Note: the PDK is modified. The flow below ran on ASAP7 with modified .lib files, in which the cells' delays, pin capacitances and power were randomly rescaled. The results are therefore not those of the original ASAP7. The other PDK files (.lef, .gds, wire RC) are unchanged.

[config.mk]
export PLATFORM = asap7
export DESIGN_NAME = redwine_feat_assembler
export DESIGN_NICKNAME = d
export VERILOG_FILES = /design/src/rtl/redwine_pkg.sv /design/src/rtl/redwine_feat_quant.sv /design/src/rtl/redwine_feat_assembler.sv
export SDC_FILE = /design/constraint.sdc
export NUM_CORES = 1
export LEC_CHECK = 0
export BC_NLDM_LIB_FILES = /design/modified/asap7sc7p5t_AO_RVT_FF_nldm_211120.lib /design/modified/asap7sc7p5t_INVBUF_RVT_FF_nldm_220122.lib /design/modified/asap7sc7p5t_OA_RVT_FF_nldm_211120.lib /design/modified/asap7sc7p5t_SIMPLE_RVT_FF_nldm_211120.lib /design/modified/asap7sc7p5t_SEQ_RVT_FF_nldm_220123.lib
export BUFFER_PORTS_ARGS = -buffer_cell BUFx4_ASAP7_75t_R
export CAP_MARGIN = 20
export CORE_UTILIZATION = 30
export CORNER = BC
export DETAILED_ROUTE_END_ITERATION = 8
export HOLD_SLACK_MARGIN = 3.0
export SLEW_MARGIN = 20
export SYNTH_ARGS = -nofsm -noshare
export SYNTH_HDL_FRONTEND = slang
export SYNTH_SLANG_ARGS = --single-unit
[constraint.sdc]
# times in ps, capacitances in fF
create_clock -name clk -period 210 [get_ports clk]
set_input_delay 31.5 -clock clk [delete_from_list [all_inputs] [get_ports clk]]
set_output_delay 31.5 -clock clk [all_outputs]
set_load 0.5 [all_outputs]
[src/rtl/redwine_pkg.sv]
`default_nettype none
// ============================================================================
// Module   : redwine_pkg
// Brief    : Shared constants and FSM state type for the redwine feature
//            assembler (feature count, quantized width, packed vector width).
// Revision : 1.0 - initial release
// ============================================================================
package redwine_pkg;

  localparam int NFEAT = 11;
  localparam int FW    = 4;
  localparam int OUT_W = NFEAT * FW;

  typedef enum logic [0:0] {
    ST_COLLECT = 1'b0,
    ST_FULL    = 1'b1
  } state_e;

endpackage
`default_nettype wire

[src/rtl/redwine_feat_quant.sv]
`default_nettype none
// ============================================================================
// Module   : redwine_feat_quant
// Brief    : Combinational 8-bit to FW-bit feature quantizer.
//            FEAT_ROUND_SAT_EN defined   : round-half-up then saturate.
//            FEAT_ROUND_SAT_EN undefined : plain truncation to the top FW bits.
//            FW is expected to be in 1..7 for the rounding variant.
// Revision : 1.0 - initial release
// ============================================================================
module redwine_feat_quant #(
  parameter int FW = redwine_pkg::FW
) (
  input  logic [7:0]    raw_i,
  output logic [FW-1:0] q_o
);

`ifdef FEAT_ROUND_SAT_EN
  localparam int         SHIFT  = 8 - FW;
  localparam logic [8:0] C_HALF = 9'(1 << (SHIFT - 1));
  localparam logic [8:0] C_MAX  = 9'((1 << FW) - 1);

  logic [8:0] w_sum;
  logic [8:0] w_shr;

  // Add half an LSB on 9 bits so 0xF8 and above cannot wrap, then clamp.
  always_comb begin
    w_sum = {1'b0, raw_i} + C_HALF;
    w_shr = w_sum >> SHIFT;
    q_o   = (w_shr > C_MAX) ? C_MAX[FW-1:0] : w_shr[FW-1:0];
  end
`else
  // Keep only the most significant FW bits of the raw value.
  always_comb begin
    q_o = raw_i[7 -: FW];
  end
`endif

endmodule
`default_nettype wire

[src/rtl/redwine_feat_assembler.sv]
`default_nettype none
// ============================================================================
// Module   : redwine_feat_assembler
// Brief    : Collects NFEAT raw features from a valid/ready stream, quantizes
//            each to FW bits and presents the packed vector to the MLP stage.
//            Framing errors (early or missing in_last) drop the partial sample
//            and pulse err for one cycle.
//            Build option: FEAT_ROUND_SAT_EN selects round+saturate quantizing
//            (default build truncates).
// Revision : 1.0 - initial release
// ============================================================================
module redwine_feat_assembler
  import redwine_pkg::*;
#(
  parameter int NFEAT = redwine_pkg::NFEAT,
  parameter int FW    = redwine_pkg::FW
) (
  input  logic                clk,
  input  logic                rst_n,
  input  logic                in_valid,
  output logic                in_ready,
  input  logic [7:0]          in_data,
  input  logic                in_last,
  output logic                out_valid,
  input  logic                out_ready,
  output logic [NFEAT*FW-1:0] out_data,
  output logic                err
);

  localparam int              CNT_W   = (NFEAT > 1) ? $clog2(NFEAT) : 1;
  localparam logic [CNT_W-1:0] C_LAST = CNT_W'(NFEAT - 1);

  state_e                state_q;
  state_e                state_d;
  logic [CNT_W-1:0]      cnt_q;
  logic [CNT_W-1:0]      cnt_d;
  logic [NFEAT*FW-1:0]   data_q;
  logic [NFEAT*FW-1:0]   data_d;
  logic                  err_q;
  logic                  err_d;

  logic [FW-1:0]         w_feat;
  logic                  w_in_fire;
  logic                  w_out_fire;
  logic                  w_at_end;
  logic                  w_final_ok;
  logic                  w_frame_err;

  redwine_feat_quant #(
    .FW    (FW)
  ) u_quant (
    .raw_i (in_data),
    .q_o   (w_feat)
  );

  // Handshake qualifiers and framing classification of the current transfer.
  always_comb begin
    w_in_fire   = in_valid & in_ready;
    w_out_fire  = out_valid & out_ready;
    w_at_end    = (cnt_q == C_LAST);
    w_final_ok  = w_in_fire & in_last & w_at_end;
    w_frame_err = w_in_fire & (in_last ^ w_at_end);
  end

  // State register together with counter, packing register and err pulse.
  always_ff @(posedge clk) begin
    if (!rst_n) begin
      state_q <= ST_COLLECT;
      cnt_q   <= '0;
      data_q  <= '0;
      err_q   <= 1'b0;
    end else begin
      state_q <= state_d;
      cnt_q   <= cnt_d;
      data_q  <= data_d;
      err_q   <= err_d;
    end
  end

  // Next-state logic: fill up on a clean final feature, drain on output accept.
  always_comb begin
    state_d = state_q;
    case (state_q)
      ST_COLLECT: if (w_final_ok) state_d = ST_FULL;
      ST_FULL:    if (w_out_fire) state_d = ST_COLLECT;
      default:    state_d = ST_COLLECT;
    endcase
  end

  // Output decode straight from the state register, so in_ready never sees out_ready.
  always_comb begin
    in_ready  = (state_q == ST_COLLECT);
    out_valid = (state_q == ST_FULL);
    out_data  = data_q;
    err       = err_q;
  end

  // Feature counter: advance per accepted feature, wrap on final or framing error.
  always_comb begin
    cnt_d = cnt_q;
    if (w_in_fire) begin
      if (in_last || w_at_end) cnt_d = '0;
      else                     cnt_d = cnt_q + CNT_W'(1);
    end
  end

  // Packing register: drop the partial vector on error, else write the slot at cnt_q.
  always_comb begin
    data_d = data_q;
    err_d  = w_frame_err;
    if (w_frame_err) begin
      data_d = '0;
    end else if (w_in_fire) begin
      for (int i = 0; i < NFEAT; i++) begin
        if (cnt_q == CNT_W'(i)) data_d[i*FW +: FW] = w_feat;
      end
    end
  end

endmodule
`default_nettype wire

[asap7_excerpts/config.mk]
# From asap7/config.mk (excerpt)
# The design's config.mk overrides what is set with ?=.
export DONT_USE_CELLS          = *x1p*_ASAP7* *xp*_ASAP7*
export DONT_USE_CELLS          += SDF* ICG*
export MIN_ROUTING_LAYER       ?= M2
export MIN_CLK_ROUTING_LAYER   ?= M4
export MAX_ROUTING_LAYER       ?= M7
[asap7_excerpts/tech.lef]
# From asap7/lef/asap7_tech_1x_201209.lef (excerpt)
LAYER M1
  TYPE ROUTING ;
  DIRECTION VERTICAL ;
  PITCH 0.036 ;
  WIDTH 0.018 ;
END M1
LAYER M2
  TYPE ROUTING ;
  DIRECTION HORIZONTAL ;
  WIDTH 0.018 ;
  PITCH 0.045 0.036 ;
END M2
LAYER M3
  TYPE ROUTING ;
  DIRECTION VERTICAL ;
  PITCH 0.036 ;
  WIDTH 0.018 ;
END M3
LAYER M4
  TYPE ROUTING ;
  DIRECTION HORIZONTAL ;
  PITCH 0.048 ;
  WIDTH 0.024 ;
END M4
LAYER M5
  TYPE ROUTING ;
  DIRECTION VERTICAL ;
  PITCH 0.048 ;
  WIDTH 0.024 ;
END M5
LAYER M6
  TYPE ROUTING ;
  DIRECTION HORIZONTAL ;
  PITCH 0.064 ;
  WIDTH 0.032 ;
END M6
LAYER M7
  TYPE ROUTING ;
  DIRECTION VERTICAL ;
  PITCH 0.064 ;
  WIDTH 0.032 ;
  TYPE ROUTING ;
  DIRECTION VERTICAL ;
END M7
# From asap7/lef/asap7sc7p5t_28_R_1x_220121a.lef (excerpt)
SITE asap7sc7p5t
  CLASS CORE ;
  SIZE 0.054 BY 0.270 ;
END asap7sc7p5t
[asap7_excerpts/setRC.tcl]
# From asap7/setRC.tcl (excerpt)
# kohm/um and fF/um, for estimates until the routed wires are extracted.
set_layer_rc -layer M2 -resistance 4.62311E-02 -capacitance 1.84542E-01
set_layer_rc -layer M3 -resistance 3.63251E-02 -capacitance 1.53955E-01
set_layer_rc -layer M4 -resistance 2.03083E-02 -capacitance 1.89434E-01
set_layer_rc -layer M5 -resistance 1.93005E-02 -capacitance 1.71593E-01
set_layer_rc -layer M6 -resistance 1.18619E-02 -capacitance 1.76146E-01
set_layer_rc -layer M7 -resistance 1.25311E-02 -capacitance 1.47030E-01
set_wire_rc -signal -resistance 3.23151E-02 -capacitance 1.73323E-01
set_wire_rc -clock -resistance 5.13971E-02 -capacitance 1.44549E-01
[asap7_excerpts/modified/cells.lib]
/* Modified .lib (not the original ASAP7 values) */
/* An excerpt, not the whole library; the values are the modified ones that the flow read. Cells:
   for some kinds of gate, the type with the most total area after synthesis of the first run. It
   also covers part of the worst setup path after synthesis of the first run. Delay tables are given
   for some arcs of that path, cut to the rows and columns near its slews and loads. The other
   tables are samples, cut to their first index points. All files have the units and conditions of
   the first. Everything else is left out. */
/* /design/modified/asap7sc7p5t_AO_RVT_FF_nldm_211120.lib (modified) */
library (asap7sc7p5t_AO_RVT_FF_nldm_211120) {
  delay_model : table_lookup;
  capacitive_load_unit (1,ff);
  leakage_power_unit : "1pW";
  time_unit : "1ps";
  voltage_unit : "1V";
  nom_voltage : 0.77;
  lu_table_template (delay_template_7x7_x1) {
    variable_1 : input_net_transition;
    variable_2 : total_output_net_capacitance;
  }
  cell (AO21x1_ASAP7_75t_R) {
    area : 0.08748;
    leakage_power () {
      value : 134.505;
    }
    pin (Y) {
      direction : output;
      function : "(A1 * A2) + (B)";
      timing () {
        related_pin : "A1";
        timing_sense : positive_unate;
        timing_type : combinational;
        cell_rise (delay_template_7x7_x1) {
          index_1 ("5, 10, 20");
          index_2 ("0.72, 1.44");
          values ( \
            "12.5516, 14.8671", \
            "13.4453, 15.7646", \
            "14.925, 17.2868" \
          );
        }
      }
    }
    pin (A1) {
      direction : input;
      capacitance : 0.477406;
      rise_capacitance : 0.477406;
      fall_capacitance : 0.47093;
    }
    pin (A2) {
      direction : input;
      capacitance : 0.488313;
      rise_capacitance : 0.488313;
      fall_capacitance : 0.488181;
    }
    pin (B) {
      direction : input;
      capacitance : 0.488537;
      rise_capacitance : 0.48265;
      fall_capacitance : 0.488537;
    }
  }
}
/* /design/modified/asap7sc7p5t_INVBUF_RVT_FF_nldm_220122.lib (modified) */
library (asap7sc7p5t_INVBUF_RVT_FF_nldm_211120) {
  lu_table_template (delay_template_7x7_x1) {
    variable_1 : input_net_transition;
    variable_2 : total_output_net_capacitance;
  }
  power_lut_template (power_template_7x7_x1) {
    variable_1 : input_transition_time;
    variable_2 : total_output_net_capacitance;
  }
  cell (BUFx2_ASAP7_75t_R) {
    area : 0.0729;
    leakage_power () {
      value : 138.296;
    }
    pin (Y) {
      direction : output;
      function : "A";
      internal_power () {
        related_pin : "A";
        rise_power (power_template_7x7_x1) {
          index_1 ("5, 10");
          index_2 ("1.44, 2.88, 5.76");
          values ( \
            "0.295152, 0.308622, 0.322918", \
            "0.286318, 0.298046, 0.311656" \
          );
        }
      }
    }
    pin (A) {
      direction : input;
      capacitance : 0.507797;
      rise_capacitance : 0.507797;
      fall_capacitance : 0.507501;
    }
  }
  cell (BUFx3_ASAP7_75t_R) {
    area : 0.08748;
    pin (Y) {
      direction : output;
      function : "A";
      timing () {
        related_pin : "A";
        timing_sense : positive_unate;
        timing_type : combinational;
        cell_rise (delay_template_7x7_x1) {
          index_1 ("5, 10, 20");
          index_2 ("1.44, 2.88, 5.76, 11.52, 23.04");
          values ( \
            "12.759, 14.5978, 17.7854, 23.6315, 34.9424", \
            "14.4406, 16.2554, 19.4308, 25.2687, 36.581", \
            "17.4081, 19.2445, 22.4338, 28.2244, 39.5405" \
          );
        }
      }
    }
    pin (A) {
      direction : input;
      capacitance : 0.610291;
      rise_capacitance : 0.610162;
      fall_capacitance : 0.610291;
    }
  }
  cell (INVx1_ASAP7_75t_R) {
    area : 0.04374;
    leakage_power () {
      value : 29.0284;
    }
    pin (Y) {
      direction : output;
      function : "!A";
    }
    pin (A) {
      direction : input;
      capacitance : 0.587996;
      rise_capacitance : 0.587963;
      fall_capacitance : 0.587996;
    }
  }
  cell (INVx2_ASAP7_75t_R) {
    area : 0.05832;
    pin (Y) {
      direction : output;
      function : "!A";
      timing () {
        related_pin : "A";
        timing_sense : negative_unate;
        timing_type : combinational;
        cell_rise (delay_template_7x7_x1) {
          index_1 ("20, 40");
          index_2 ("2.88, 5.76");
          values ( \
            "11.4882, 16.1557", \
            "15.2501, 21.5833" \
          );
        }
      }
    }
    pin (A) {
      direction : input;
      capacitance : 1.13559;
      rise_capacitance : 1.13476;
      fall_capacitance : 1.13559;
    }
  }
}
/* /design/modified/asap7sc7p5t_OA_RVT_FF_nldm_211120.lib (modified) */
library (asap7sc7p5t_OA_RVT_FF_nldm_211120) {
  lu_table_template (delay_template_7x7_x1) {
    variable_1 : input_net_transition;
    variable_2 : total_output_net_capacitance;
  }
  power_lut_template (power_template_7x7_x1) {
    variable_1 : input_transition_time;
    variable_2 : total_output_net_capacitance;
  }
  cell (OA211x2_ASAP7_75t_R) {
    area : 0.11664;
    pin (Y) {
      direction : output;
      function : "(A1 * B * C) + (A2 * B * C)";
      timing () {
        related_pin : "A2";
        timing_sense : positive_unate;
        timing_type : combinational;
        cell_rise (delay_template_7x7_x1) {
          index_1 ("20, 40");
          index_2 ("1.44, 2.88, 5.76");
          values ( \
            "17.4384, 19.5979, 23.2044", \
            "20.605, 22.819, 26.4923" \
          );
        }
      }
    }
    pin (A1) {
      direction : input;
      capacitance : 0.459991;
      rise_capacitance : 0.456143;
      fall_capacitance : 0.459991;
    }
    pin (A2) {
      direction : input;
      capacitance : 0.484856;
      rise_capacitance : 0.484557;
      fall_capacitance : 0.484856;
    }
    pin (B) {
      direction : input;
      capacitance : 0.371464;
      rise_capacitance : 0.371464;
      fall_capacitance : 0.365747;
    }
    pin (C) {
      direction : input;
      capacitance : 0.380172;
      rise_capacitance : 0.380172;
      fall_capacitance : 0.373271;
    }
  }
  cell (OA221x2_ASAP7_75t_R) {
    area : 0.23328;
    leakage_power () {
      value : 116.584;
    }
    pin (Y) {
      direction : output;
      function : "(A1 * B1 * C) + (A1 * B2 * C) + (A2 * B1 * C) + (A2 * B2 * C)";
      internal_power () {
        related_pin : "C";
        when : "(!A1 * A2 * !B1 * B2)";
        rise_power (power_template_7x7_x1) {
          index_1 ("5, 10, 20");
          index_2 ("1.44, 2.88");
          values ( \
            "0.356211, 0.37237", \
            "0.346513, 0.361178", \
            "0.334765, 0.344631" \
          );
        }
      }
    }
    pin (A1) {
      direction : input;
      capacitance : 0.817526;
      rise_capacitance : 0.817526;
      fall_capacitance : 0.810767;
    }
    pin (A2) {
      direction : input;
      capacitance : 0.871258;
      rise_capacitance : 0.871258;
      fall_capacitance : 0.857437;
    }
    pin (B1) {
      direction : input;
      capacitance : 0.801316;
      rise_capacitance : 0.801316;
      fall_capacitance : 0.795389;
    }
    pin (B2) {
      direction : input;
      capacitance : 0.857633;
      rise_capacitance : 0.857633;
      fall_capacitance : 0.845038;
    }
    pin (C) {
      direction : input;
      capacitance : 0.837759;
      rise_capacitance : 0.836382;
      fall_capacitance : 0.837759;
    }
  }
}
/* /design/modified/asap7sc7p5t_SIMPLE_RVT_FF_nldm_211120.lib (modified) */
library (asap7sc7p5t_SIMPLE_RVT_FF_nldm_250407) {
  lu_table_template (delay_template_7x7) {
    variable_1 : input_net_transition;
    variable_2 : total_output_net_capacitance;
  }
  cell (AND2x2_ASAP7_75t_R) {
    area : 0.08748;
    cell_leakage_power : 109.667;
    leakage_power () {
      value : 109.667;
    }
    pin (Y) {
      direction : output;
      function : "(A * B)";
    }
    pin (A) {
      direction : input;
      capacitance : 0.429801;
      rise_capacitance : 0.429801;
      fall_capacitance : 0.421219;
    }
    pin (B) {
      direction : input;
      capacitance : 0.438528;
      rise_capacitance : 0.437866;
      fall_capacitance : 0.438528;
    }
  }
  cell (AND4x1_ASAP7_75t_R) {
    area : 0.10206;
    pin (Y) {
      direction : output;
      function : "(A * B * C * D)";
      timing () {
        related_pin : "B";
        timing_sense : positive_unate;
        timing_type : combinational;
        cell_rise (delay_template_7x7) {
          index_1 ("20, 40");
          index_2 ("0.72, 1.44, 2.88");
          values ( \
            "30.414, 34.1864, 40.5167", \
            "34.478, 38.359, 44.8253" \
          );
        }
      }
    }
    pin (A) {
      direction : input;
      capacitance : 0.499768;
      rise_capacitance : 0.498855;
      fall_capacitance : 0.499768;
    }
    pin (B) {
      direction : input;
      capacitance : 0.466533;
      rise_capacitance : 0.466533;
      fall_capacitance : 0.45852;
    }
    pin (C) {
      direction : input;
      capacitance : 0.465204;
      rise_capacitance : 0.465204;
      fall_capacitance : 0.45648;
    }
    pin (D) {
      direction : input;
      capacitance : 0.478843;
      rise_capacitance : 0.478843;
      fall_capacitance : 0.469564;
    }
  }
  cell (NAND2x1_ASAP7_75t_R) {
    area : 0.08748;
    cell_leakage_power : 54.0369;
    leakage_power () {
      value : 54.0369;
    }
    pin (Y) {
      direction : output;
      function : "(!A) + (!B)";
      timing () {
        related_pin : "A";
        timing_sense : negative_unate;
        timing_type : combinational;
        cell_rise (delay_template_7x7) {
          index_1 ("5, 10, 20");
          index_2 ("0.72, 1.44");
          values ( \
            "8.91818, 11.2208", \
            "10.8031, 13.1194", \
            "14.1384, 16.8945" \
          );
        }
      }
    }
    pin (A) {
      direction : input;
      capacitance : 1.03582;
      rise_capacitance : 1.03582;
      fall_capacitance : 1.0035;
    }
    pin (B) {
      direction : input;
      capacitance : 1.03733;
      rise_capacitance : 1.03578;
      fall_capacitance : 1.03733;
    }
  }
  cell (NOR2x1_ASAP7_75t_R) {
    area : 0.08748;
    cell_leakage_power : 49.5427;
    leakage_power () {
      value : 49.5427;
    }
    pin (Y) {
      direction : output;
      function : "(!A * !B)";
      timing () {
        related_pin : "A";
        timing_sense : negative_unate;
        timing_type : combinational;
        cell_rise (delay_template_7x7) {
          index_1 ("5, 10");
          index_2 ("0.72, 1.44, 2.88");
          values ( \
            "9.67885, 12.3736, 17.6442", \
            "11.4174, 14.1981, 19.4951" \
          );
        }
      }
    }
    pin (A) {
      direction : input;
      capacitance : 0.947813;
      rise_capacitance : 0.915893;
      fall_capacitance : 0.947813;
    }
    pin (B) {
      direction : input;
      capacitance : 0.960645;
      rise_capacitance : 0.960645;
      fall_capacitance : 0.95894;
    }
  }
  cell (OR4x1_ASAP7_75t_R) {
    area : 0.10206;
    cell_leakage_power : 69.6559;
    leakage_power () {
      value : 69.6559;
    }
    pin (Y) {
      direction : output;
      function : "(A) + (B) + (C) + (D)";
      timing () {
        related_pin : "A";
        timing_sense : positive_unate;
        timing_type : combinational;
        cell_rise (delay_template_7x7) {
          index_1 ("5, 10, 20");
          index_2 ("0.72, 1.44, 2.88");
          values ( \
            "9.56564, 11.5407, 15.2447", \
            "10.9324, 12.9098, 16.6247", \
            "12.8164, 14.8333, 18.5798" \
          );
        }
      }
    }
    pin (A) {
      direction : input;
      capacitance : 0.558391;
      rise_capacitance : 0.558391;
      fall_capacitance : 0.557073;
    }
    pin (B) {
      direction : input;
      capacitance : 0.521598;
      rise_capacitance : 0.511822;
      fall_capacitance : 0.521598;
    }
    pin (C) {
      direction : input;
      capacitance : 0.520484;
      rise_capacitance : 0.509716;
      fall_capacitance : 0.520484;
    }
    pin (D) {
      direction : input;
      capacitance : 0.535877;
      rise_capacitance : 0.52417;
      fall_capacitance : 0.535877;
    }
  }
  cell (XNOR2x2_ASAP7_75t_R) {
    area : 0.16038;
    cell_leakage_power : 151.278;
    leakage_power () {
      value : 151.278;
    }
    pin (Y) {
      direction : output;
      function : "(A * B) + (!A * !B)";
      timing () {
        related_pin : "B";
        timing_sense : non_unate;
        timing_type : combinational;
        cell_rise (delay_template_7x7) {
          index_1 ("20, 40");
          index_2 ("2.88, 5.76, 11.52");
          values ( \
            "23.7158, 27.3381, 34.227", \
            "26.9234, 30.5476, 37.4369" \
          );
        }
      }
    }
    pin (A) {
      direction : input;
      capacitance : 0.876614;
      rise_capacitance : 0.871422;
      fall_capacitance : 0.876614;
    }
    pin (B) {
      direction : input;
      capacitance : 0.821615;
      rise_capacitance : 0.821615;
      fall_capacitance : 0.743756;
    }
  }
}
/* /design/modified/asap7sc7p5t_SEQ_RVT_FF_nldm_220123.lib (modified) */
library (asap7sc7p5t_SEQ_RVT_FF_nldm_220123) {
  lu_table_template (delay_template_7x7) {
    variable_1 : input_net_transition;
    variable_2 : total_output_net_capacitance;
  }
  power_lut_template (passive_power_template_7x1) {
    variable_1 : input_transition_time;
  }
  cell (DFFHQNx1_ASAP7_75t_R) {
    area : 0.2916;
    leakage_power () {
      value : 141.656;
    }
    pin (QN) {
      direction : output;
      function : "IQN";
      timing () {
        related_pin : "CLK";
        timing_sense : non_unate;
        timing_type : rising_edge;
        cell_fall (delay_template_7x7) {
          index_1 ("5, 10, 20");
          index_2 ("2.88, 5.76");
          values ( \
            "51.9569, 63.0319", \
            "53.8687, 64.9425", \
            "57.2561, 68.3335" \
          );
        }
      }
    }
    pin (CLK) {
      direction : input;
      capacitance : 0.438488;
      rise_capacitance : 0.434657;
      fall_capacitance : 0.438488;
      internal_power () {
        when : "(!D * !QN)";
        fall_power (passive_power_template_7x1) {
          index_1 ("5, 10");
          values ( \
            "1.32119, 1.31052" \
          );
        }
      }
    }
    pin (D) {
      direction : input;
      capacitance : 0.521934;
      rise_capacitance : 0.521934;
      fall_capacitance : 0.520175;
    }
    ff (IQN,IQNN) {
      clocked_on : "CLK";
      next_state : "!D";
    }
  }
}
(results with the modified .lib)
Word level (Yosys, flattened, before mapping)
Index checks and enable logic that the tools add are counted.
{ "word_totals": {"reg_bits": 50, "wordCells": 51, "latch_bits": 0, "out_inout_bits": 47, "mem_count": 0, "mem_bits_ro": 0, "ram_bits": 0} }
{ "classes": {"n_shift": 0, "multipliers": 0, "n_div": 0, "n_mux": 4, "n_lt_le_gt_ge": 0, "reduce_logical": 14, "n_eq_ne": 10, "n_addsub": 1, "n_bitwise": 8} }
{ "ops": {"columns": ["op", "n"], "rows": [
  ["$reduce_and 2->1", 11],
  ["$eq 4x3->1 const B", 4],
  ["$eq 4x4->1 const B", 3],
  ["$eq 4x2->1 const B", 2],
  ["$and 1x1->1", 5],
  ["$add 4x1->4 const B", 1],
  ["$eq 4x1->1 const B", 1],
  ["$logic_not 4->1", 1],
  ["$mux 4", 1],
  ["$mux 1", 2],
  ["$not 1->1", 2],
  ["$pmux 1 s2", 1],
  ["$reduce_or 2->1", 1],
  ["$logic_or 1x1->1", 1],
  ["$xor 1x1->1", 1]
]} }

Longest topological paths before layout
Gate-level depths: netlist of the first run.
{ "depth": {"depth_word": 6, "depth_mapped": 7, "depth_no_buf": 4} }

Hierarchy
From an unflattened synthesis of the first run, not the netlist that was laid out.
{ "hier_totals": {"hier_cells": 331, "hier_area_um2": 41.859} }
{ "by_module_without_submodules": {"columns": ["module", "cells_each", "area_each_um2", "instances", "seq_area_each_um2"], "rows": [
  ["redwine_feat_assembler", 327, 41.568, 1, 14.580],
  ["redwine_feat_quant", 4, 0.292, 1, 0.000]
]} }

Least setup slack after synthesis of the first run
OpenSTA, ideal clock, no wires.
{ "synth_timing": {"path_kind": "reg-to-reg", "startpoint": "register cnt_q[1]", "endpoint": "register data_q[0] (netlist: out_data[0])", "path_stages_with_launch": 7, "arrival_ps": 187.5, "setup_time_ps": 18.6, "setup_slack_ps": 3.9, "path_buffers": 2, "period_less_slack_ps": 206.1, "required_time_ps": 191.4, "cell_sequence": "DFFHQNx1 -> INVx2 -> AND4x1 -> XNOR2x2 -> BUFx3 -> OA211x2 -> BUFx3"} }
{ "synth_between": {"elab_chain_len": 4, "word_cells_on_any_way": 6} }
{ "synth_lines": {"columns": ["item", "line", "rtl"], "rows": [
  ["from (decl)", "redwine_feat_assembler.sv:35", "logic [CNT_W-1:0] cnt_q;"],
  ["from (signal assigned)", "redwine_feat_assembler.sv:74", "cnt_q <= cnt_d;"],
  ["$eq 4x4->1", "redwine_feat_assembler.sv:60", "w_at_end = (cnt_q == C_LAST);"],
  ["$xor 1x1->1", "redwine_feat_assembler.sv:62", "w_frame_err = w_in_fire & (in_last ^ w_at_end);"],
  ["$and 1x1->1", "redwine_feat_assembler.sv:62", null],
  ["$reduce_or 2->1 (no line)", null, null],
  ["to (signal assigned)", "redwine_feat_assembler.sv:75", "data_q <= data_d;"],
  ["to (decl)", "redwine_feat_assembler.sv:37", "logic [NFEAT*FW-1:0] data_q;"]
]} }
Several ways; a longest one is shown, not always the timed one.
A chain may end at the register's enable or synchronous reset.

Final worst setup path of the first run
{ "layout_timing": {"startpoint": "register cnt_q[1]", "endpoint": "register err_q (netlist: err)"} }
{ "layout_between": {"elab_chain_len": 3} }
{ "layout_lines": {"columns": ["item", "line", "rtl"], "rows": [
  ["$eq 4x4->1", "redwine_feat_assembler.sv:60", null],
  ["$xor 1x1->1", "redwine_feat_assembler.sv:62", null],
  ["$and 1x1->1", "redwine_feat_assembler.sv:62", null],
  ["to (signal assigned)", "redwine_feat_assembler.sv:76", "err_q <= err_d;"],
  ["to (decl)", "redwine_feat_assembler.sv:39", "logic err_q;"]
]} }
No other way between the ends.

The excerpt's cells in the synthesized netlist of the first run
{ "synth_cells_by_type": {"columns": ["lib_cell", "n", "area_um2"], "rows": [
  ["DFFHQNx1", 50, 14.580],
  ["OA221x2", 16, 3.732],
  ["OA211x2", 28, 3.266],
  ["BUFx2", 39, 2.843],
  ["AO21x1", 31, 2.712],
  ["INVx1", 51, 2.231],
  ["AND2x2", 19, 1.662],
  ["NOR2x1", 18, 1.575],
  ["AND4x1", 15, 1.531],
  ["BUFx3", 10, 0.875],
  ["OR4x1", 6, 0.612],
  ["NAND2x1", 4, 0.350],
  ["XNOR2x2", 2, 0.321],
  ["INVx2", 1, 0.058],
  ["types not in the excerpt (13)", 37, 5.220],
  ["total", 327, 41.568]
]} }

Cell delays on the worst setup path before layout of the first run
OpenSTA, ideal clock, no wires.
{ "synth_path_start": {"path_kind": "reg-to-reg", "launch_clock_arrival_ps": 0.0} }
{ "synth_path_arcs": {"columns": ["lib_cell", "arc", "edges", "input_slew_ps", "fanout", "load_cap_fF", "arc_delay_ps"], "rows": [
  ["DFFHQNx1", "CLK->QN", "rise->fall", 0.0, 5, 4.10, 54.7],
  ["INVx2", "A->Y", "fall->rise", 38.1, 9, 4.62, 18.6],
  ["AND4x1", "B->Y", "rise->rise", 22.9, 2, 1.74, 36.1],
  ["XNOR2x2", "B->Y", "rise->rise", 21.8, 9, 4.76, 26.4],
  ["BUFx3", "A->Y", "rise->rise", 16.5, 10, 7.81, 23.5],
  ["OA211x2", "A2->Y", "rise->rise", 20.7, 1, 0.61, 16.3],
  ["BUFx3", "A->Y", "rise->rise", 6.1, 1, 0.52, 11.9]
]} }
{ "synth_capture": {"arrival_ps": 187.5, "required_time_ps": 191.4, "setup_slack_ps": 3.9} }

(results with the modified .lib)
==> results of run 1 <==
synth_stat cells, types with 6 or more instances:
cell,number
OA221x2,16
NOR2x1,18
BUFx2,39
BUFx3,10
OR4x1,6
DFFHQNx1,50
AND2x2,19
AND5x1,12
AND4x1,15
INVx1,51
BUFx6f,7
OA211x2,28
AO21x1,31
cell type report:
cell class / instances / area, sq um / share of cell area
Timing Repair Buffer: 77 / 7.71 / 0.161
Inverter: 52 / 2.29 / 0.0478
Multi-Input combinational cell: 168 / 19.8 / 0.414
Sequential cell: 50 / 14.6 / 0.304
Clock buffer: 8 / 0.991 / 0.0207
Tap cell: 86 / 2.51 / 0.0523
final timing paths:
kind / start / to / slack [ps] / cells past startpoint
max: cnt_q[1]$_SDFFE_PN0P_ / err$_SDFF_PN0_ / 10 / 5
min: in_last / cnt_q[3]$_SDFFE_PN0P_ / 10 / 3
max reg2reg: cnt_q[1]$_SDFFE_PN0P_ / err$_SDFF_PN0_ / 10 / 5
min reg2reg: out_data[25]$_SDFFE_PP0P_ / out_data[25]$_SDFFE_PP0P_ / 65 / 2
metrics by stage:
stage,instance area [sq um],hold WS [ps],utilization
after global routing,47.9,7.48,0.352
final,47.9,9.61,0.352
after detailed placement,46.9,61.1,0.345
after CTS,47.9,8.39,0.352
after floorplan,41.6,34.8,-
after global placement,46.9,60.9,0.345
layout by cell type (no fill, tap or decap):
| cell | count |
|---|---|
| AND3x1 | 2 |
| OAI21x1 | 1 |
| AND5x2 | 4 |
| OR5x1 | 1 |
| OR3x1 | 1 |
| INVx2 | 1 |
| AND4x1 | 15 |
| BUFx12 | 1 |
| BUFx2 | 1 |
| BUFx3 | 19 |
| AND5x1 | 12 |
| AND4x2 | 1 |
| DFFHQNx1 | 50 |
| AOI21x1 | 4 |
| NAND2x1 | 4 |
| OR4x1 | 6 |
| AO22x1 | 1 |
| NOR2x1 | 18 |
| INVx1 | 51 |
| OA211x2 | 28 |
| BUFx6f | 3 |
| BUFx8 | 1 |
| AO21x1 | 31 |
| XNOR2x2 | 2 |
| NOR3x1 | 1 |
| AND2x2 | 19 |
| AND2x4 | 1 |
| OA221x2 | 16 |
| BUFx4 | 60 |
kinds of logic (layout without fill, tap and decap cells):
| group | count (synthesis) | in the layout | share of synthesized area |
|---|---|---|---|
| AOI/OAI and AO/OA | 81 | 81 | 0.251 |
| xor gates and xnor gates | 2 | 2 | 0.00772 |
| buffers and inverters | 109 | 137 | 0.172 |
| DFF | 50 | 50 | 0.351 |
| and+or+nand+nor | 85 | 85 | 0.219 |
power by group through the flow:
stage / combinational (mW) / sequential [mW] / clock (mW)
5_1_grt: 0.0915 / 0.657 / 0.268
2_1_floorplan: 0.0706 / 0.683 / 0
4_1_cts: 0.0879 / 0.658 / 0.256
6_report: 0.0874 / 0.657 / 0.253
3_5_place_dp: 0.0876 / 0.684 / 0
3_3_place_gp: 0.0869 / 0.684 / 0
per-layer routing:
layer  global-route usage  share of wire  vias to the layer above
M3                  0.100           0.47                      133
M1                      -              -                     1166
M6                      0              0                        0
M2                  0.128           0.43                     1544
M4                 0.0182          0.064                       34
M5                 0.0151          0.032                        0
M7                      0              0                        -
flip-flops by register name, summed over array words and instances, names as in the netlist:
signal and cells:
out_data 44, out_valid 1, cnt_q 4, err 1
worst register-to-register path, stage delays in order (launching register included):
cell and delay, ps:
DFFHQNx1 63, INVx2 18, AND4x1 39, XNOR2x2 28, BUFx3 22, NOR3x1 17
==> results_dict.tcl, run 1 <==
set metrics [dict create \
    grt_pass1_vias 2586 \
    htree_levels 2 \
    route.m3.wl_microns 389 \
    ys_types 27 \
    async_flop_share 0 \
    syn_avg_cell_area_sq_um 0.127 \
    synth_top_area_share 0.351 \
    arrival_ps 232 \
    cts_tree "done" \
    wl_microns 831 \
    fin_ws_ps 9.83 \
    final_nets 367 \
    area_delta_synth_final_pct 15.3 \
    path_clk_slew_ps 21 \
    finalHoldViolations 0 \
    slew_violations 0 \
    cts.sinks 50 \
    rows 43 \
    place_inst 433 \
    powerDensity_nw_per_um2 20800 \
    end_kind "register" \
    syn-num-nets 340 \
    cp_slowest_cell "DFFHQNx1" \
    ctsHoldBuffers 0 \
    drive_gt1_frac 0.442 \
    period_share 0.953 \
    grt_max_degree 27 \
    numCtsBuffers 5 \
    critPathKind "register to register" \
    totalPowerFinal_mw 0.997 \
    synth_top_area_cell "DFFHQNx1" \
    ys_seq_area_frac 0.351 \
    drtAntennaViolNets 0 \
    overflow 0 \
    critPathMaxFanout 11 \
    p_int_mw 0.855 \
    ys_seq_elements 50 \
    dp_slack_ps 11.5 \
    port_buffers 55 \
    die_area_sq_um 190 \
    p_sw_mw 0.143 \
    vias 2877 \
    power_frac_clock 0.253 \
    cp.required_ps 242 \
    path_cells "INVx2, AND4x1, XNOR2x2, BUFx3, NOR3x1" \
    p_leak_nw 38.6 \
    synth_warnings 1 \
    finalNonFillerCells 441 \
    dp_hpwl_microns 603 \
    grt_pass1_wl_mm 1.32 \
    comb_power_share 0.088 \
    wl_m2_microns 360 \
    peakVddDrop_uv 3980 \
    io_pins 60 \
    wl_m4_microns 53 \
    synthCells 327 \
    hp-class "primary input to register" \
    cts_buffer_depth 2 \
    clk_latency_ps 46 \
    final.min_clock_period_ps 200 \
    grt_usage 0.0536 \
    n_antenna_cell 0 \
    synth_ff_type "DFFHQNx1" \
    status "finished, final reports clean" \
    initialDrtViolationCount 95 \
    drc 0 \
    die_y_microns 13.8 \
    synth.area.top_cells "DFFHQNx1 (35%), OA221x2 (9.0%), OA211x2 (7.9%), BUFx2 (6.8%), AO21x1 (6.5%)" \
    n_fill_cell 686 \
    setup_violations 0 \
    cp_num_buf_inv 2 \
    first_pass_iters 4 \
    fin_setup_tns_ps 0 \
    critPathTopFamily "flip-flops" \
    swShare 0.143 \
    die_w_microns 13.8 \
    max_freq_ghz 5.00 \
    cap_viol_max_count 0 \
    crit_path_max_incr_delay_ps 63 \
    seqPwrFrac 0.659 \
    syn-cell-area_sq_um 41.6 \
    post-cts-setup-buffer-count 0 \
    clock_skew_ps 2.57 \
    ctsResizeCount 0 \
    rsz0062_at_grt "false" \
    worst_pin_slew_ps 68.3 \
    root_buffer "BUFx4" \
    core_sq_um 136 \
    initial_core_util 0.306 \
    wire_per_inst_microns 1.88 \
    globalplace.congestion 0.558 \
    maxSlewHeadroom 0.787 \
    avgViaCountPerCell 6.52 \
    worstSetupStartpointType "register" \
]
(Power assumes the default switching activity.)
==> inputs of run 2 (changes only) <==
--- a/config.mk
+++ b/config.mk
@@ -12,6 +12,7 @@
 export CORNER = BC
 export DETAILED_ROUTE_END_ITERATION = 8
 export HOLD_SLACK_MARGIN = 3.0
+export PLACE_DENSITY_LB_ADDON = 0.25
 export SLEW_MARGIN = 20
 export SYNTH_ARGS = -nofsm -noshare
 export SYNTH_HDL_FRONTEND = slang
(results with the modified .lib)
==> results_dict.tcl, run 2 (synthesis gave the netlist of run 1 again) <==
set metrics [dict create \
    status "finished, final reports clean" \
    r2r-start "cnt_q[1]$_SDFFE_PN0P_" \
    htree_levels 2 \
    r2r_setup_slack_ps 10 \
    globalplace.congestion 0.528 \
    finalNonFillerCells 438 \
    slew_violations 0 \
    numCtsBuffers 5 \
    vias 2874 \
    critPathKind "register to register" \
    holdPathStages 3 \
    hp-class "primary input to register" \
    dp_hpwl_microns 610 \
    largest_reg_flops 44 \
    wl_microns 849 \
    initial_core_util 0.306 \
    drive_gt1_frac 0.438 \
    final_nets 365 \
    cts_tree "done" \
    fin_setup_tns_ps 0 \
    die_area_sq_um 190 \
    drc 0 \
    cap_viol_max_count 0 \
    arrival_ps 246 \
    cts.sinks 50 \
    min_from "in_last" \
    grt_max_degree 32 \
    clock_skew_ps 2.39 \
    mostFrequentLayoutCell "BUFx4" \
    root_buffer "BUFx4" \
    max_freq_ghz 5.00 \
    initialDrtViolationCount 73 \
    avgViaCountPerCell 6.56 \
    post-cts-setup-buffer-count 0 \
    p_leak_nw 38.0 \
    n_antenna_cell 0 \
    ctsHoldBuffers 0 \
    die_w_microns 13.8 \
    reg2reg_to "out_data[27]$_SDFFE_PP0P_" \
    most-common-layout-cells "BUFx4 (60), INVx1 (51), DFFHQNx1 (50)" \
    worstSetupStartpointType "register" \
    place_inst 431 \
    area.sequential_sq_um 14.6 \
    critPathMaxFanout 13 \
    peakVddDrop_uv 5480 \
    port_buffers 55 \
    design_area_sq_um 47.5 \
    clk_latency_ps 46 \
    setup_violations 0 \
    die_y_microns 13.8 \
    whs_endpoint "cnt_q[0]$_SDFFE_PN0P_" \
    fin_util 0.349 \
    place_area_sq_um 46.8 \
    finalHoldViolations 0 \
    maxSlewHeadroom 0.759 \
    end_kind "register" \
    wire_per_inst_microns 1.94 \
    powerDensity_nw_per_um2 19600 \
    multiInputGateArea_sq_um 19.8 \
    cts_buffer_depth 2 \
    final.min_clock_period_ps 200 \
    n_fill_cell 668 \
    overflow 0 \
    grt_usage 0.0555 \
    timing.hold.ws_ps 9.17 \
    drtAntennaViolNets 0 \
    period_share 0.952 \
    grt_pass1_vias 2713 \
    r2r_cells 5 \
    core_sq_um 136 \
    cp.required_ps 256 \
    area_delta_synth_final_pct 14.2 \
    rows 43 \
    path_clk_slew_ps 20 \
    grt_pass1_wl_mm 1.36 \
    io_pins 60 \
    worst_pin_slew_ps 77.1 \
    ctsResizeCount 0 \
    rsz0062_at_grt "false" \
    first_pass_iters 3 \
]
## run 2: changes by cell type in the layout (fill, tap and decap cells not counted), sizes merged
cell,previous run,this run
BUF,85,82
## run 2: worst max path at each step
stage	startpoint	to	slack, ps	cells past startpoint
after floorplan	cnt_q[1]$_SDFFE_PN0P_	out_data[0]$_SDFFE_PP0P_	4	6
after global placement	cnt_q[1]$_SDFFE_PN0P_	out_data[0]$_SDFFE_PP0P_	9	5
after detailed placement	cnt_q[1]$_SDFFE_PN0P_	out_data[1]$_SDFFE_PP0P_	9	5
after CTS	cnt_q[1]$_SDFFE_PN0P_	out_data[24]$_SDFFE_PP0P_	12	5
after global routing	cnt_q[1]$_SDFFE_PN0P_	out_data[22]$_SDFFE_PP0P_	4	5
final	cnt_q[1]$_SDFFE_PN0P_	out_data[27]$_SDFFE_PP0P_	10	5
## run 2: cell type report
cell class,count,area share
Clock buffer,7,0.0138
Inverter,52,0.0482
Multi-Input combinational cell,168,0.418
Sequential cell,50,0.307
Tap cell,86,0.0528
Timing Repair Buffer,75,0.160
## run 2: per-stage QoR
stage / setup WS, ps / total power, mW
finish: 10.1 / 0.931
global route: 3.72 / 0.950
CTS: 11.7 / 0.937
detailed placement: 8.75 / 0.770
global placement: 8.77 / 0.770
floorplan: 3.85 / 0.754
## run 2: layer usage
| layer | vias to the layer above | wire length [microns] | GRT usage |
|---|---|---|---|
| M1 | 1161 | - | - |
| M2 | 1532 | 367 | 0.127 |
| M3 | 142 | 404 | 0.109 |
| M4 | 39 | 48 | 0.0164 |
| M5 | 0 | 29 | 0.0175 |
| M6 | 0 | 0 | 0 |
| M7 | - | 0 | 0 |
## run 2: where the power goes
part           internal [mW]  leakage (nW)  switching (mW)
sequential             0.655          7.74         0.00237
combinational         0.0454          29.5          0.0404
clock                 0.0910         0.743          0.0970
## run 2: critical path, stage by stage, from the launching register on
cell      delay [ps]
DFFHQNx1          65
INVx2             11
AND4x1            35
XNOR2x2           38
BUFx6f            26
OA221x2           22
==> inputs of run 3 (changes only) <==
==> constraint.sdc (replaced) <==
# times in ps, capacitances in fF
create_clock -name clk -period 220 [get_ports clk]
set_input_delay 33 -clock clk [delete_from_list [all_inputs] [get_ports clk]]
set_output_delay 33 -clock clk [all_outputs]
set_load 0.5 [all_outputs]
(results with the modified .lib)
==> results_dict.tcl, run 3 (synthesis gave the netlist of run 1 again) <==
set metrics [dict create \
    cts_tree "done" \
    largest_reg_flops 44 \
    finalHoldViolations 0 \
    clock_skew_ps 3.07 \
    io_pins 60 \
    slew_violations 0 \
    status "finished, final reports clean" \
    drive_gt1_frac 0.438 \
    fin_util 0.349 \
    hp-class "primary input to register" \
    min_from "in_last" \
    drc 0 \
    r2r-start "cnt_q[0]$_SDFFE_PN0P_" \
    p_int_mw 0.773 \
    first_pass_iters 2 \
    rows 43 \
    timing.hold.ws_ps 11.0 \
    mostFrequentLayoutCell "BUFx4" \
    die_area_sq_um 190 \
    area_delta_synth_final_pct 14.3 \
    r2r_setup_slack_ps 7 \
    grt_max_degree 33 \
    numCtsBuffers 5 \
    rsz0062_at_grt "true" \
    worstSetupStartpointType "register" \
    powerDensity_nw_per_um2 19300 \
    drtAntennaViolNets 0 \
    core_sq_um 136 \
    ctsResizeCount 0 \
    most-common-layout-cells "BUFx4 (60), INVx1 (51), DFFHQNx1 (50)" \
    whs_endpoint "cnt_q[2]$_SDFFE_PN0P_" \
    post-cts-setup-buffer-count 0 \
    port_buffers 55 \
    critPathMaxFanout 10 \
    end_kind "register" \
    initial_core_util 0.306 \
    ctsHoldBuffers 0 \
    cp.required_ps 268 \
    arrival_ps 261 \
    globalplace.congestion 0.530 \
    n_antenna_cell 0 \
    critPathKind "register to register" \
    maxSlewHeadroom 0.754 \
    grt_pass1_vias 2700 \
    holdPathStages 3 \
    p_leak_nw 37.6 \
    comb_power_share 0.089 \
    max_freq_ghz 4.69 \
    path_clk_slew_ps 21 \
    vias 2878 \
    final.min_clock_period_ps 213 \
    reg2reg_to "out_data[29]$_SDFFE_PP0P_" \
    peakVddDrop_uv 4930 \
    overflow 0 \
    n_fill_cell 660 \
    p_sw_mw 0.142 \
    cap_viol_max_count 0 \
    root_buffer "BUFx4" \
    swShare 0.155 \
    die_y_microns 13.8 \
    period_share 0.969 \
    cts.sinks 50 \
    cts_buffer_depth 2 \
    dp_hpwl_microns 606 \
    initialDrtViolationCount 75 \
    seqPwrFrac 0.687 \
    grt_usage 0.0563 \
    avgViaCountPerCell 6.57 \
    final_nets 364 \
    htree_levels 2 \
    die_w_microns 13.8 \
    r2r_cells 4 \
    setup_violations 0 \
    wire_per_inst_microns 1.96 \
    grt_pass1_wl_mm 1.37 \
    wl_microns 859 \
    worst_pin_slew_ps 78.8 \
    clk_latency_ps 47 \
    power_frac_clock 0.224 \
]
run 3: changes by cell type in the layout (fill, tap and decap cells not counted), sizes merged:
cell / previous run / this run
INV: 52 / 54
BUF: 82 / 80
run 3: per-stage QoR:
| step | instances | total power, mW | area, sq um | setup WS [ps] | TNS (ps) |
|---|---|---|---|---|---|
| 6_report | 438 | 0.915 | 47.5 | 6.77 | 0 |
| 2_1_floorplan | 327 | 0.719 | 41.6 | 13.9 | 0 |
| 3_5_place_dp | 430 | 0.736 | 46.7 | 7.16 | 0 |
| 4_1_cts | 438 | 0.921 | 47.5 | 10.5 | 0 |
| 5_1_grt | 438 | 0.935 | 47.5 | -1.13 | -1.23 |
| 3_3_place_gp | 430 | 0.736 | 46.7 | 7.04 | 0 |
run 3: area by class of cell:
type / count / area (sq um) / area share
Tap cell: 86 / 2.51 / 0.0528
Inverter: 52 / 2.29 / 0.0482
Multi-Input combinational cell: 168 / 19.8 / 0.418
Timing Repair Buffer: 74 / 7.45 / 0.157
Clock buffer: 6 / 0.685 / 0.0144
Clock inverter: 2 / 0.146 / 0.00307
Sequential cell: 50 / 14.6 / 0.307
run 3: per-layer routing:
layer  vias to the layer above  track usage  wire [microns]
M7                           -            0               0
M6                           0            0               0
M5                           0       0.0179              28
M4                          39       0.0180              53
M3                         153        0.111             416
M2                        1526        0.128             360
M1                        1160            -               -
run 3: worst max-delay path: stages (launching register included):
cell and delay, ps:
DFFHQNx1 75, NOR2x1 57, AND5x1 47, AO21x1 16, OA211x2 19
run 3: worst max path at each step:
| stage | start | endpoint | slack, ps |
|---|---|---|---|
| 6_report | cnt_q[0]$_SDFFE_PN0P_ | out_data[29]$_SDFFE_PP0P_ | 7 |
| 5_1_grt | cnt_q[0]$_SDFFE_PN0P_ | out_data[29]$_SDFFE_PP0P_ | -1 |
| 4_1_cts | cnt_q[0]$_SDFFE_PN0P_ | err$_SDFF_PN0_ | 11 |
| 3_5_place_dp | cnt_q[0]$_SDFFE_PN0P_ | out_data[28]$_SDFFE_PP0P_ | 7 |
| 3_3_place_gp | cnt_q[0]$_SDFFE_PN0P_ | out_data[29]$_SDFFE_PP0P_ | 7 |
| 2_1_floorplan | cnt_q[1]$_SDFFE_PN0P_ | out_data[0]$_SDFFE_PP0P_ | 14 |
run 3: power groups by stage:
stage / logic, mW / registers, mW / clock network [mW]
6_report: 0.0813 / 0.628 / 0.205
5_1_grt: 0.0851 / 0.629 / 0.221
4_1_cts: 0.0818 / 0.629 / 0.211
3_5_place_dp: 0.0817 / 0.654 / 0
3_3_place_gp: 0.0816 / 0.654 / 0
2_1_floorplan: 0.0673 / 0.652 / 0
